$ cat src/rtl/move_executor.sv
`default_nettype none
// ============================================================================
// Module  : move_executor
// Brief   : Turns one move request into the remove/place write sequence for
//           the board register file, with capture and pawn promotion.
// Revision: 1.0 - initial release
// ============================================================================
module move_executor #(
  parameter bit         PROMOTE_EN  = 1'b1,
  parameter logic [4:0] WHITE_QUEEN = 5'h05,
  parameter logic [4:0] BLACK_QUEEN = 5'h0B
) (
  input  logic       clk,
  input  logic       rst,
  input  logic       move_valid,
  output logic       move_ready,
  input  logic [5:0] move_src,
  input  logic [5:0] move_dst,
  output logic [5:0] rd_pos,
  input  logic [4:0] rd_code,
  output logic [4:0] figure_code,
  output logic [5:0] figure_position,
  output logic       place_piece,
  output logic       remove_piece,
  output logic       move_done,
  output logic       move_err,
  output logic [1:0] err_code,
  output logic       captured_valid,
  output logic [4:0] captured_code
);

  localparam logic [3:0] c_IDLE    = 4'd0;
  localparam logic [3:0] c_RD_SRC  = 4'd1;
  localparam logic [3:0] c_RD_DST  = 4'd2;
  localparam logic [3:0] c_CHECK   = 4'd3;
  localparam logic [3:0] c_REM_SRC = 4'd4;
  localparam logic [3:0] c_REM_DST = 4'd5;
  localparam logic [3:0] c_PLACE   = 4'd6;
  localparam logic [3:0] c_DONE    = 4'd7;
  localparam logic [3:0] c_ERR     = 4'd8;

  localparam logic [4:0] c_EMPTY      = 5'd0;
  localparam logic [4:0] c_WHITE_PAWN = 5'd1;
  localparam logic [4:0] c_WHITE_MAX  = 5'd6;
  localparam logic [4:0] c_BLACK_PAWN = 5'd7;
  localparam logic [4:0] c_CODE_MAX   = 5'd12;

  logic [3:0] r_state;
  logic [3:0] w_next_state;
  logic [5:0] r_src;
  logic [5:0] r_dst;
  logic [4:0] r_src_code;
  logic [4:0] r_dst_code;
  logic [1:0] r_err_code;
  logic [4:0] r_captured_code;

  logic       w_accept;
  logic       w_src_bad;
  logic       w_dst_bad;
  logic       w_src_white;
  logic       w_dst_white;
  logic [1:0] w_check_err;
  logic [4:0] w_place_code;

  assign w_accept = move_valid && (r_state == c_IDLE);

  // In CHECK the destination code is judged straight off the read port,
  // the same cycle it is being latched.
  assign w_src_white = (r_src_code <= c_WHITE_MAX);
  assign w_dst_white = (rd_code <= c_WHITE_MAX);
  assign w_src_bad   = (r_src_code == c_EMPTY) || (r_src_code > c_CODE_MAX);
  assign w_dst_bad   = (rd_code > c_CODE_MAX) ||
                       ((rd_code != c_EMPTY) && (w_src_white == w_dst_white));

  always_comb begin
    w_check_err = 2'd0;
    if (r_src == r_dst)
      w_check_err = 2'd1;
    else if (w_src_bad)
      w_check_err = 2'd2;
    else if (w_dst_bad)
      w_check_err = 2'd3;
  end

  always_comb begin
    w_place_code = r_src_code;
    if (PROMOTE_EN && (r_src_code == c_WHITE_PAWN) && (r_dst[5:3] == 3'd0))
      w_place_code = WHITE_QUEEN;
    else if (PROMOTE_EN && (r_src_code == c_BLACK_PAWN) && (r_dst[5:3] == 3'd7))
      w_place_code = BLACK_QUEEN;
  end

  always_ff @(posedge clk or posedge rst) begin
    if (rst)
      r_state <= c_IDLE;
    else
      r_state <= w_next_state;
  end

  always_comb begin
    w_next_state = r_state;
    case (r_state)
      c_IDLE:    if (move_valid) w_next_state = c_RD_SRC;
      c_RD_SRC:  w_next_state = c_RD_DST;
      c_RD_DST:  w_next_state = c_CHECK;
      c_CHECK:   w_next_state = (w_check_err != 2'd0) ? c_ERR : c_REM_SRC;
      c_REM_SRC: w_next_state = (r_dst_code != c_EMPTY) ? c_REM_DST : c_PLACE;
      c_REM_DST: w_next_state = c_PLACE;
      c_PLACE:   w_next_state = c_DONE;
      c_DONE:    w_next_state = c_IDLE;
      c_ERR:     w_next_state = c_IDLE;
      default:   w_next_state = c_IDLE;
    endcase
  end

  always_ff @(posedge clk or posedge rst) begin
    if (rst) begin
      r_src           <= 6'd0;
      r_dst           <= 6'd0;
      r_src_code      <= 5'd0;
      r_dst_code      <= 5'd0;
      r_err_code      <= 2'd0;
      r_captured_code <= 5'd0;
    end else begin
      if (w_accept) begin
        r_src           <= move_src;
        r_dst           <= move_dst;
        r_err_code      <= 2'd0;
        r_captured_code <= 5'd0;
      end
      if (r_state == c_RD_DST)
        r_src_code <= rd_code;
      if (r_state == c_CHECK) begin
        r_dst_code <= rd_code;
        r_err_code <= w_check_err;
      end
      if (r_state == c_PLACE)
        r_captured_code <= r_dst_code;
    end
  end

  always_comb begin
    move_ready      = 1'b0;
    rd_pos          = 6'd0;
    figure_code     = 5'd0;
    figure_position = 6'd0;
    place_piece     = 1'b0;
    remove_piece    = 1'b0;
    move_done       = 1'b0;
    move_err        = 1'b0;
    captured_valid  = 1'b0;
    case (r_state)
      c_IDLE:    move_ready = 1'b1;
      c_RD_SRC:  rd_pos = r_src;
      c_RD_DST:  rd_pos = r_dst;
      c_REM_SRC: begin
        remove_piece    = 1'b1;
        figure_position = r_src;
      end
      c_REM_DST: begin
        remove_piece    = 1'b1;
        figure_position = r_dst;
      end
      c_PLACE: begin
        place_piece     = 1'b1;
        figure_position = r_dst;
        figure_code     = w_place_code;
      end
      c_DONE: begin
        move_done      = 1'b1;
        captured_valid = (r_dst_code != c_EMPTY);
      end
      c_ERR:     move_err = 1'b1;
      default:   move_ready = 1'b0;
    endcase
  end

  assign err_code      = r_err_code;
  assign captured_code = r_captured_code;

endmodule
`default_nettype wire

$ cat config.mk
export PLATFORM = asap7
export DESIGN_NAME = move_executor
export DESIGN_NICKNAME = d
export VERILOG_FILES = /design/src/rtl/move_executor.sv
export SDC_FILE = /design/constraint.sdc
export NUM_CORES = 1
export LEC_CHECK = 0
export ABC_AREA = 1
export BUFFER_PORTS_ARGS = -buffer_cell BUFx2_ASAP7_75t_R
export CORE_ASPECT_RATIO = 1.75
export CORE_MARGIN = 1
export CORE_UTILIZATION = 50
export CORNER = WC
export CTS_CLUSTER_DIAMETER = 15
export DETAILED_ROUTE_END_ITERATION = 10
export PLACE_DENSITY = 0.78
export SLEW_MARGIN = 20
export SYNTH_ARGS = -nofsm -noshare
export SYNTH_HDL_FRONTEND = slang
export SYNTH_SLANG_ARGS = --single-unit
$ cat constraint.sdc
# times in ps, capacitances in fF
create_clock -name clk -period 380 [get_ports clk]
set_input_delay 76 -clock clk [delete_from_list [all_inputs] [get_ports clk]]
set_output_delay 76 -clock clk [all_outputs]
set_load 0.5 [all_outputs]
* Word level (Yosys, flattened, before mapping)
Cells that the tools add are included.
Storage, ports and cells: register bits after elaboration 33, input port bits 20, output and inout port bits 30, logic and storage cells 63
Cells by class: $lt $le $gt $ge 4, equality and inequality tests 14, muxes and demuxes 22, reduce and logical (&&, ||, !) cells 16
Operators by type and width (count):
- $pmux W4 S7 | 1
- $mux W5 | 5
- $pmux W6 S2 | 2
- $eq A4 B3 Y1 const B | 4
- $mux W2 | 6
- $gt A5 B4 Y1 const B | 2
- $le A5 B3 Y1 const B | 2
- $reduce_bool A5 Y1 | 2
- $eq A4 B2 Y1 const B | 2
- $mux W4 | 2
- $eq A6 B6 Y1 | 1
- $mux W1 | 6
- $reduce_bool A2 Y1 | 3
- $eq A5 B1 Y1 const B | 1
- $eq A5 B3 Y1 const B | 1
- $logic_not A5 Y1 | 1
- $eq A4 B1 Y1 const B | 1
- $eq A4 B4 Y1 const B | 1
- $logic_and A1 B1 Y1 | 4
- $logic_not A4 Y1 | 1
- $reduce_or A2 Y1 | 2
- $eq A3 B3 Y1 const B | 1
- $logic_not A3 Y1 | 1
- $logic_or A1 B1 Y1 | 2
- 2 further kinds | 2

* Longest topological paths before layout
Gate-level depths: netlist of the first run.
word-level depth 10, depth in mapped cells 8, depth with buffers taken out 7

* Worst setup path before layout of the first run
No wires, ideal clock.
path type register to output, start reg r_state[0], end out figure_position[0], data arrival time 302.4 ps, data required time 304.0 ps, setup slack 1.6 ps, stages on the path, launching flop included 6, buffers on the path 1, cell sequence DFFASRHQNx1 > INVx1 > NAND2x2 > AND3x2 > AO32x1 > BUFx2
Between the ends: word-level cells in the longest chain between the ends 3, elaborated cells between the ends (all ways) 5, those cells by class eq/ne: 3; mux: 1; reduce/logical: 1
Ends and longest elaborated chain:
- from (decl) | RTL line 48 | logic [3:0] r_state;
- from (signal assigned) | RTL line 95 | r_state <= c_IDLE;
- from (signal assigned) | RTL line 97 | r_state <= w_next_state;
- $eq A4 B3 Y1 | RTL line 152 | case (r_state)
- $reduce_or A2 Y1 (no source line)
- $pmux W6 S2 (*) | RTL line 152
- to (decl) | RTL line 22 | output logic [5:0] figure_position,
Every way passes the cells marked *; elsewhere a longest branch is shown, timed or not.

* Final worst setup path of the first run
start reg r_state[3], end out figure_code[0]
Between the ends: word-level cells in the longest chain between the ends 2
Ends and longest elaborated chain:
- $eq A4 B3 Y1 | RTL line 152
- $mux W5 | RTL line 152
- to (decl) | RTL line 21 | output logic [4:0] figure_code,
No other way between the ends.

==> impl_metrics.tcl, run 1 <==
set metrics [dict create \
    rr_worst_depth 8 \
    wire_per_inst_um 1.464 \
    maxCapViolations 0 \
    cts.hold.buffers_added 0 \
    ys_seq_area_share_pct 40.66 \
    cts_inserted_buffers 5 \
    cts_tree "built" \
    crit_chain "INVx2 -> NOR2x2 -> INVx2 -> NOR2x2 -> INVx3 -> NOR2x1 -> BUFx3" \
    hold_class "input pin to flip-flop" \
    holdPathStages 2 \
    layout_commonest_cell "BUFx2" \
    antenna_left 0 \
    wl_m2_um 183 \
    fin_nets 359 \
    yosys.area.top_type "DFFASRHQNx1" \
    die-height_um 12.38 \
    grt_pass1_wl_um 990 \
    multi_input_area_sq_um 14.83 \
    final_area_sq_um 40.94 \
    hold_viol 0 \
    cpMaxStageDelayCell "DFFASRHQNx1" \
    synth.distinct_cells 30 \
    place_congestion 0.5210 \
    design.core.area_sq_um 60.39 \
    grt_pass1_vias 2272 \
    syn_avg_cell_area_sq_um 0.1326 \
    first_pass_iters 3 \
    yosys_warnings 1 \
    ios 50 \
    utilization_pct 67.79 \
    numPortBuffers 49 \
    status "finished with violations" \
    power.switching_uw 237.0 \
    min_to "r_dst[2]" \
    antenna_cells 0 \
    ys_seq_elements 33 \
    crit_path_end_kind "output pin" \
    synthesis.area_sq_um 30.76 \
    initial_utilization_pct 50.94 \
    intPower_uw 354.7 \
    grt_max_degree 34 \
    total_power_uw 592.2 \
    power_density_nw_per_um2 14460 \
    clockPowerShare_pct 9.6 \
    min_from "move_dst[2]" \
    die_area_sq_um 98.13 \
    regToRegStartpoint "r_state[1]" \
    die_x_um 7.929 \
    crit_type "flip-flop to output pin" \
    slew_viol_final 0 \
    cts_root_buf "BUFx2" \
    dpl.hpwl_um 471.1 \
    m4WireLength_um 49 \
    fin_crit_sh_pct 121.0 \
    violations "negative setup slack" \
    critPathRequiredTime_ps 304 \
    route.m3.wl_um 345 \
    drc 0 \
    first_iter_violations 36 \
    slew_headroom_pct 28.30 \
    drt-total-wl_um 609 \
    area_growth_syn_to_layout_pct 33.08 \
    finClkSkew_ps 8.204 \
    rsz0062_at_grt "true" \
    clkTransAtPathRegs_ps 48 \
    regToRegSetupSlack_ps 10 \
    clockBufferDepth 2 \
    setup_viol 23 \
    netlist.area_leader.share_pct 40.66 \
    clkLatencyLatePin_ps 79 \
    cts.sinks 33 \
    comb_power_share_pct 62.2 \
    htreeDepth 2 \
    setup_ws_ps -79.87 \
    cpPeakStageDelay_ps 121 \
    leakage_nw 451.1 \
    irDropWorstVdd_mv 7.078 \
    timing.rr.end "r_dst_code[1]" \
    grt_overflow 0 \
    drive_above_1_share_pct 39.41 \
    startpoint_type "flip-flop" \
    sw_frac_of_total_pct 40.02 \
    grtUsageTotal_pct 8.114 \
    crit_fanout 4 \
    fp-row-count 38 \
    fmax_mhz 2175 \
    cp.arrival_ps 384 \
    num_vias 2255 \
    placed_cell_area_sq_um 37.94 \
    final_cell_mix "BUFx2 (56), INVx1 (37), DFFASRHQNx1 (33), TIEHIx1 (33), NOR2x1 (32)" \
    synth_area_leaders "DFFASRHQNx1 (41%), NOR2x1 (9.1%), AO21x1 (6.8%)" \
    worst_slew_pin_slew_ps 229.4 \
    routed_via_density 5.421 \
    syn_inst 232 \
    min_period_ps 459.9 \
    seq_power_share_pct 28.3 \
    seqCellArea_sq_um 12.51 \
    fillers 326 \
]
metrics by stage:
stage	instances	TNS, ps	hold WS, ps	setup slack [ps]
CTS	411	-1598	17.96	-77.61
finish	416	-1578	20.05	-79.87
floorplan	264	0	80.90	1.615
detailed placement	393	0	100.4	2.471
global route	416	-1928	11.48	-97.42
global placement	393	0	99.75	8.658
worst max-delay path: cells and delay by family, from the launching register on:
kind,cells,cell delay (ps)
and+or+nand+nor,3,71
buffers and inverters,4,112
DFF,1,121
area by class of cell:
| type | count | share of cell area (%) |
|---|---|---|
| multi-input cells | 137 | 36.22 |
| flip-flops and latches | 33 | 30.56 |
| repair buffers | 81 | 16.52 |
| inverters | 48 | 5.662 |
| well taps | 76 | 5.413 |
| tie cells | 33 | 3.526 |
| clock buffers | 7 | 1.887 |
| clock inverters | 1 | 0.2137 |
cells in the mapped netlist, drive strengths merged:
| cell | n |
|---|---|
| AND2 | 6 |
| AND3 | 5 |
| AND5 | 1 |
| AO21 | 24 |
| AO22 | 11 |
| AO32 | 6 |
| AOI21 | 6 |
| AOI22 | 1 |
| BUF | 13 |
| DFFASRHQN | 33 |
| INV | 48 |
| NAND2 | 14 |
| NAND3 | 1 |
| NOR2 | 37 |
| OA21 | 2 |
| OAI21 | 8 |
| OR3 | 6 |
| OR4 | 2 |
| TIEHI | 1 |
| XOR2 | 7 |
power by group through the flow:
stage	logic, mW	clock network, mW	registers [mW]
2_1_floorplan	0.258	0	0.171
3_3_place_gp	0.314	0	0.172
3_5_place_dp	0.317	0	0.173
4_1_cts	0.351	0.0572	0.170
5_1_grt	0.386	0.0596	0.170
6_report	0.368	0.0567	0.167
routing by layer:
layer	vias up	track usage, %	share of wire (%)
M7	-	0	0
M6	0	0	0
M5	0	3.222	4.9
M4	34	3.166	8.0
M3	116	18.96	57
M2	1190	13.80	30
M1	915	-	-
flip-flops by register name (all words and copies together), names as in the netlist:
name and count:
r_dst_code 5, captured_code 5, r_dst 6, r_state 4
err_code 2, r_src 6, r_src_code 5
worst max-delay path by stage:
stage	startpoint	depth (start not counted)	to
after floorplan	r_state[0]	5	figure_position[0]
after global routing	r_state[3]	7	figure_code[0]
final	r_state[3]	7	figure_code[0]
after global placement	r_state[0]	5	figure_position[4]
after CTS	r_state[3]	7	figure_code[0]
after detailed placement	r_state[0]	5	figure_position[1]
what timing repair did:
item | CTS | global route
setup buffers | 10 | 6
gates cloned | 0 | 1
pin swaps | 17 | 7
endpoints found under the setup margin | 23 | 40
resized for setup | 34 | 7
kinds of logic (layout without fill, tap and decap cells):
logic type                count (synthesis)  count (layout)  share of synthesized area [%]
buffers and inverters                    61             137                          11.85
DFF                                      33              33                          40.66
xor gates and xnor gates                  7               7                          3.649
other                                     1              33                         0.1422
AOI/OAI and AO/OA                        58              58                          20.47
and+or+nand+nor                          72              72                          23.22
Note: power is estimated with default switching activity, not from simulation.
==> inputs of run 2 (changes only) <==
- PLACE_DENSITY: 0.78 -> 0.75
- clock period: 380 -> 520 ps (I/O delays scaled with it)
==> impl_metrics.tcl, run 2 (synthesized netlist as in run 1, its figures left out) <==
set metrics [dict create \
    critPathRequiredTime_ps 416 \
    sw_frac_of_total_pct 41.76 \
    fin_nets 342 \
    cts.sinks 33 \
    grt_max_degree 34 \
    design.core.area_sq_um 60.39 \
    cpMostUsedCell "NAND2x1" \
    grtUsageTotal_pct 7.785 \
    crit_end "figure_code[2]" \
    whs_ps 48.71 \
    grt_pass1_vias 2144 \
    first_iter_violations 33 \
    fin_crit_sh_pct 97.08 \
    hold_class "input pin to flip-flop" \
    place_congestion 0.5049 \
    power.switching_uw 161.3 \
    setup_viol 0 \
    reg_top3 "r_dst (6), r_src (6)" \
    area_growth_syn_to_layout_pct 25.02 \
    fmax_mhz 1981 \
    die_x_um 7.929 \
    drive_above_1_share_pct 34.98 \
    regToRegStartpoint "r_state[1]" \
    final_cell_mix "BUFx2 (66), INVx1 (38), DFFASRHQNx1 (33), TIEHIx1 (33), NOR2x1 (32)" \
    cts_root_buf "BUFx2" \
    wl_m2_um 165 \
    wire_per_inst_um 1.431 \
    crit_fanout 4 \
    timing.rr.end "err_code[0]" \
    final_area_sq_um 38.46 \
    startpoint_type "flip-flop" \
    initial_utilization_pct 50.94 \
    num_vias 2148 \
    clkLatencyLatePin_ps 77 \
    regToRegSetupSlack_ps 141 \
    crit_type "flip-flop to output pin" \
    grt_overflow 0 \
    intPower_uw 224.6 \
    cpPeakStageDelay_ps 121 \
    cts_tree "built" \
    worst_slew_pin_slew_ps 215.0 \
    setup_tns_ps 0 \
    m4WireLength_um 53 \
    route.m3.wl_um 324 \
    fp-row-count 38 \
    ios 50 \
    routed_via_density 5.383 \
    antenna_left 0 \
    placed_cell_area_sq_um 36.61 \
    status "complete, no violations" \
    rr_worst_depth 6 \
    die_area_sq_um 98.13 \
    drt-total-wl_um 571 \
    power_density_nw_per_um2 10040 \
    die-height_um 12.38 \
    slew_viol_final 0 \
    drc 0 \
    min_period_ps 504.8 \
    finClkSkew_ps 6.753 \
    crit_chain "INVx1 -> NAND2x1 -> OR4x1 -> NAND2x1 -> AOI21x1 -> BUFx2" \
    seq_power_share_pct 32.3 \
    hold_viol 0 \
    cp-startpoint "r_src_code[1]" \
    clockBufferDepth 2 \
    cts_inserted_buffers 5 \
    clockPowerShare_pct 8.8 \
    htreeDepth 2 \
    grt_pass1_wl_um 935 \
    dpl.hpwl_um 455.6 \
    clkTransAtPathRegs_ps 46 \
    cpMaxStageDelayCell "DFFASRHQNx1" \
    comb_power_share_pct 58.8 \
    layout_commonest_cell "BUFx2" \
    leakage_nw 376.6 \
    numPortBuffers 49 \
    irDropWorstVdd_mv 4.278 \
    slew_headroom_pct 32.80 \
    first_pass_iters 4 \
    crit_path_end_kind "output pin" \
    maxCapViolations 0 \
    cp.arrival_ps 401 \
    antenna_cells 0 \
]
run 2: layout make-up:
type                            instances  area [sq um]
Inverter                               48         2.260
Multi-Input combinational cell        137         14.62
Clock buffer                            7        0.6124
Clock inverter                          1       0.07290
Fill cell                             339         21.93
Tie cell                               33         1.443
Timing Repair Buffer                   64         4.724
Tap cell                               76         2.216
Sequential cell                        33         12.51
run 2: power groups by stage:
stage | clock network [mW] | registers (mW) | logic (mW)
3_5_place_dp | 0 | 0.132 | 0.209
4_1_cts | 0.0350 | 0.130 | 0.214
6_report | 0.0341 | 0.125 | 0.227
2_1_floorplan | 0 | 0.125 | 0.189
3_3_place_gp | 0 | 0.132 | 0.208
5_1_grt | 0.0365 | 0.127 | 0.241
run 2: layer usage:
layer	vias to the layer above	share of wire (%)	global-route usage (%)
M7	-	0	0
M6	0	0	0
M5	0	4.9	3.351
M4	35	9.3	3.650
M3	109	57	17.60
M2	1123	29	13.17
M1	881	-	-
run 2: worst max-delay path: cells and delay by family (launching register included):
| family | cells | cell delay [ps] |
|---|---|---|
| flip-flops | 1 | 121 |
| AND/OR/NAND/NOR | 3 | 121 |
| buffers and inverters | 2 | 64 |
| AO/OA/AOI/OAI | 1 | 17 |
run 2: how the worst min path moves through the flow:
| stage | startpoint | to | slack (ps) | cells past startpoint |
|---|---|---|---|---|
| after CTS | move_src[0] | r_src[0] | 45 | 2 |
| after global routing | move_dst[1] | r_dst[1] | 41 | 2 |
| final | move_src[0] | r_src[0] | 49 | 2 |
| after floorplan | err_code[0] | err_code[0] | 97 | 2 |
| after global placement | captured_code[2] | captured_code[2] | 100 | 2 |
| after detailed placement | captured_code[2] | captured_code[2] | 99 | 2 |
run 2: per-stage QoR:
stage	utilization (%)	power [mW]	worst slack (ps)	instances
after detailed placement	60.62	0.3416	87.22	377
final	63.69	0.3863	15.20	399
after global placement	60.62	0.3396	86.24	377
after CTS	62.19	0.3792	2.160	388
after floorplan	-	0.3138	113.6	264
after global routing	63.69	0.4042	-0.7566	399
run 2: timing repair:
item | in CTS | in global routing
setup endpoints to repair | 12 | 16
setup buffers | 3 | 11
pin swaps | 0 | 1
resized for setup | 2 | 1
hold buffers | 0 | 0
==> inputs of run 3 (changes only) <==
- BUFFER_PORTS_ARGS: -buffer_cell BUFx2_ASAP7_75t_R -> -buffer_cell BUFx4_ASAP7_75t_R
==> impl_metrics.tcl, run 3 (synthesized netlist as in run 1, its figures left out) <==
set metrics [dict create \
    reg_top3 "r_dst (6), r_src (6)" \
    worst_slew_pin_slew_ps 226.9 \
    final_cell_mix "BUFx4 (47), INVx1 (38), DFFASRHQNx1 (33), TIEHIx1 (33), NOR2x1 (32)" \
    routed_via_density 5.638 \
    setup_viol 0 \
    leakage_nw 444.9 \
    seq_power_share_pct 31.0 \
    power_density_nw_per_um2 10090 \
    antenna_left 0 \
    num_vias 2272 \
    clockPowerShare_pct 8.0 \
    setup_ws_ps 16.61 \
    power.switching_uw 165.5 \
    grt_pass1_wl_um 997 \
    die_x_um 7.929 \
    cp.arrival_ps 399 \
    cts.hold.buffers_added 0 \
    antenna_cells 0 \
    crit_fanout 7 \
    finClkSkew_ps 7.848 \
    first_iter_violations 23 \
    dpl.hpwl_um 491.7 \
    cts_tree "built" \
    comb_power_share_pct 61.0 \
    clkTransAtPathRegs_ps 47 \
    sw_frac_of_total_pct 40.68 \
    intPower_uw 240.9 \
    maxCapViolations 0 \
    layout_commonest_cell "BUFx4" \
    grt_overflow 0 \
    fp-row-count 38 \
    drc 0 \
    crit_path_end_kind "output pin" \
    status "complete, no violations" \
    critPathRequiredTime_ps 416 \
    drive_above_1_share_pct 35.78 \
    cts.sinks 33 \
    numPortBuffers 49 \
    die_area_sq_um 98.13 \
    fin_crit_sh_pct 96.81 \
    grt_pass1_vias 2209 \
    initial_utilization_pct 50.94 \
    utilization_pct 66.73 \
    preCtsSetupSlack_ps 70.75 \
    grtUsageTotal_pct 8.186 \
    fmax_mhz 1987 \
    wire_per_inst_um 1.561 \
    crit_type "flip-flop to output pin" \
    slew_viol_final 0 \
    cts_inserted_buffers 5 \
    design.core.area_sq_um 60.39 \
    die-height_um 12.38 \
    cts_root_buf "BUFx2" \
    slew_headroom_pct 29.10 \
    ios 50 \
    irDropWorstVdd_mv 4.799 \
    min_period_ps 503.4 \
    clockBufferDepth 2 \
    hold_class "input pin to flip-flop" \
    hold_viol 0 \
    first_pass_iters 2 \
    clkLatencyLatePin_ps 76 \
    grt_max_degree 34 \
    drt-total-wl_um 629 \
    htreeDepth 2 \
    fin_nets 347 \
    place_congestion 0.5168 \
    fillers 336 \
    area_growth_syn_to_layout_pct 30.99 \
    startpoint_type "flip-flop" \
]
run 3: cell count changes in the layout (fill, tap and decap cells not counted):
cell    before  now
BUFx4        0   47
BUFx2       66   23
BUFx4f       0    2
AND3x2       1    0
AND3x4       1    2
BUFx3        4    3
INVx3        2    1
run 3: repair_timing:
item	4_1_cts	5_1_grt
pin swaps	1	6
gates resized for setup	2	4
setup endpoints to repair	16	11
setup buffers	4	13
run 3: cell type report:
class / instances / area [sq um] / area share (%)
clock buffers: 7 / 0.6124 / 1.520
flip-flops and latches: 33 / 12.51 / 31.04
inverters: 48 / 2.260 / 5.608
multi-input cells: 137 / 14.73 / 36.54
well taps: 76 / 2.216 / 5.499
tie cells: 33 / 1.443 / 3.582
repair buffers: 69 / 6.532 / 16.21
run 3: power groups by stage:
stage,clock [mW],combinational [mW],sequential [mW]
3_5_place_dp,0,0.226,0.130
3_3_place_gp,0,0.225,0.130
5_1_grt,0.0348,0.260,0.128
6_report,0.0327,0.248,0.126
2_1_floorplan,0,0.189,0.125
4_1_cts,0.0329,0.234,0.127
run 3: final timing paths:
check | startpoint | end | depth (start not counted) | slack (ps)
hold / removal | move_src[0] | r_src[0] | 2 | 62
max in group asynchronous | rst | r_dst[4] | 2 | 373
setup reg to reg | r_state[1] | err_code[0] | 7 | 112
setup / recovery | r_state[1] | figure_position[2] | 5 | 17
hold reg to reg | captured_code[3] | captured_code[3] | 2 | 99
min in group asynchronous | rst | r_state[1] | 2 | 85
run 3: routing by layer:
layer / vias to the layer above / global-route usage (%) / share of wire (%) / routed length (um)
M6: 0 / 0 / 0 / 0
M7: - / 0 / 0 / 0
M5: 0 / 3.222 / 5.1 / 32
M4: 36 / 2.946 / 6.5 / 41
M3: 116 / 18.90 / 57 / 359
M1: 890 / - / - / -
M2: 1230 / 14.47 / 31 / 195
run 3: critical path, cell delays in order, from the launching register on:
cell and delay, ps:
DFFASRHQNx1 129, INVx2 39, NAND2x2 19, AND3x4 46
AO32x1 48, BUFx4 41
run 3: per-stage QoR:
| stage | cell area [sq um] | power [mW] | cells | hold slack (ps) | TNS [ps] |
|---|---|---|---|---|---|
| after global placement | 38.19 | 0.3542 | 379 | 100.2 | 0 |
| after CTS | 39.23 | 0.3939 | 390 | 61.23 | 0 |
| after floorplan | 32.16 | 0.3138 | 264 | 97.23 | 0 |
| after detailed placement | 38.19 | 0.3563 | 379 | 100.3 | 0 |
| after global routing | 40.30 | 0.4229 | 403 | 54.65 | -0.1031 |
| final | 40.30 | 0.4068 | 403 | 62.07 | 0 |
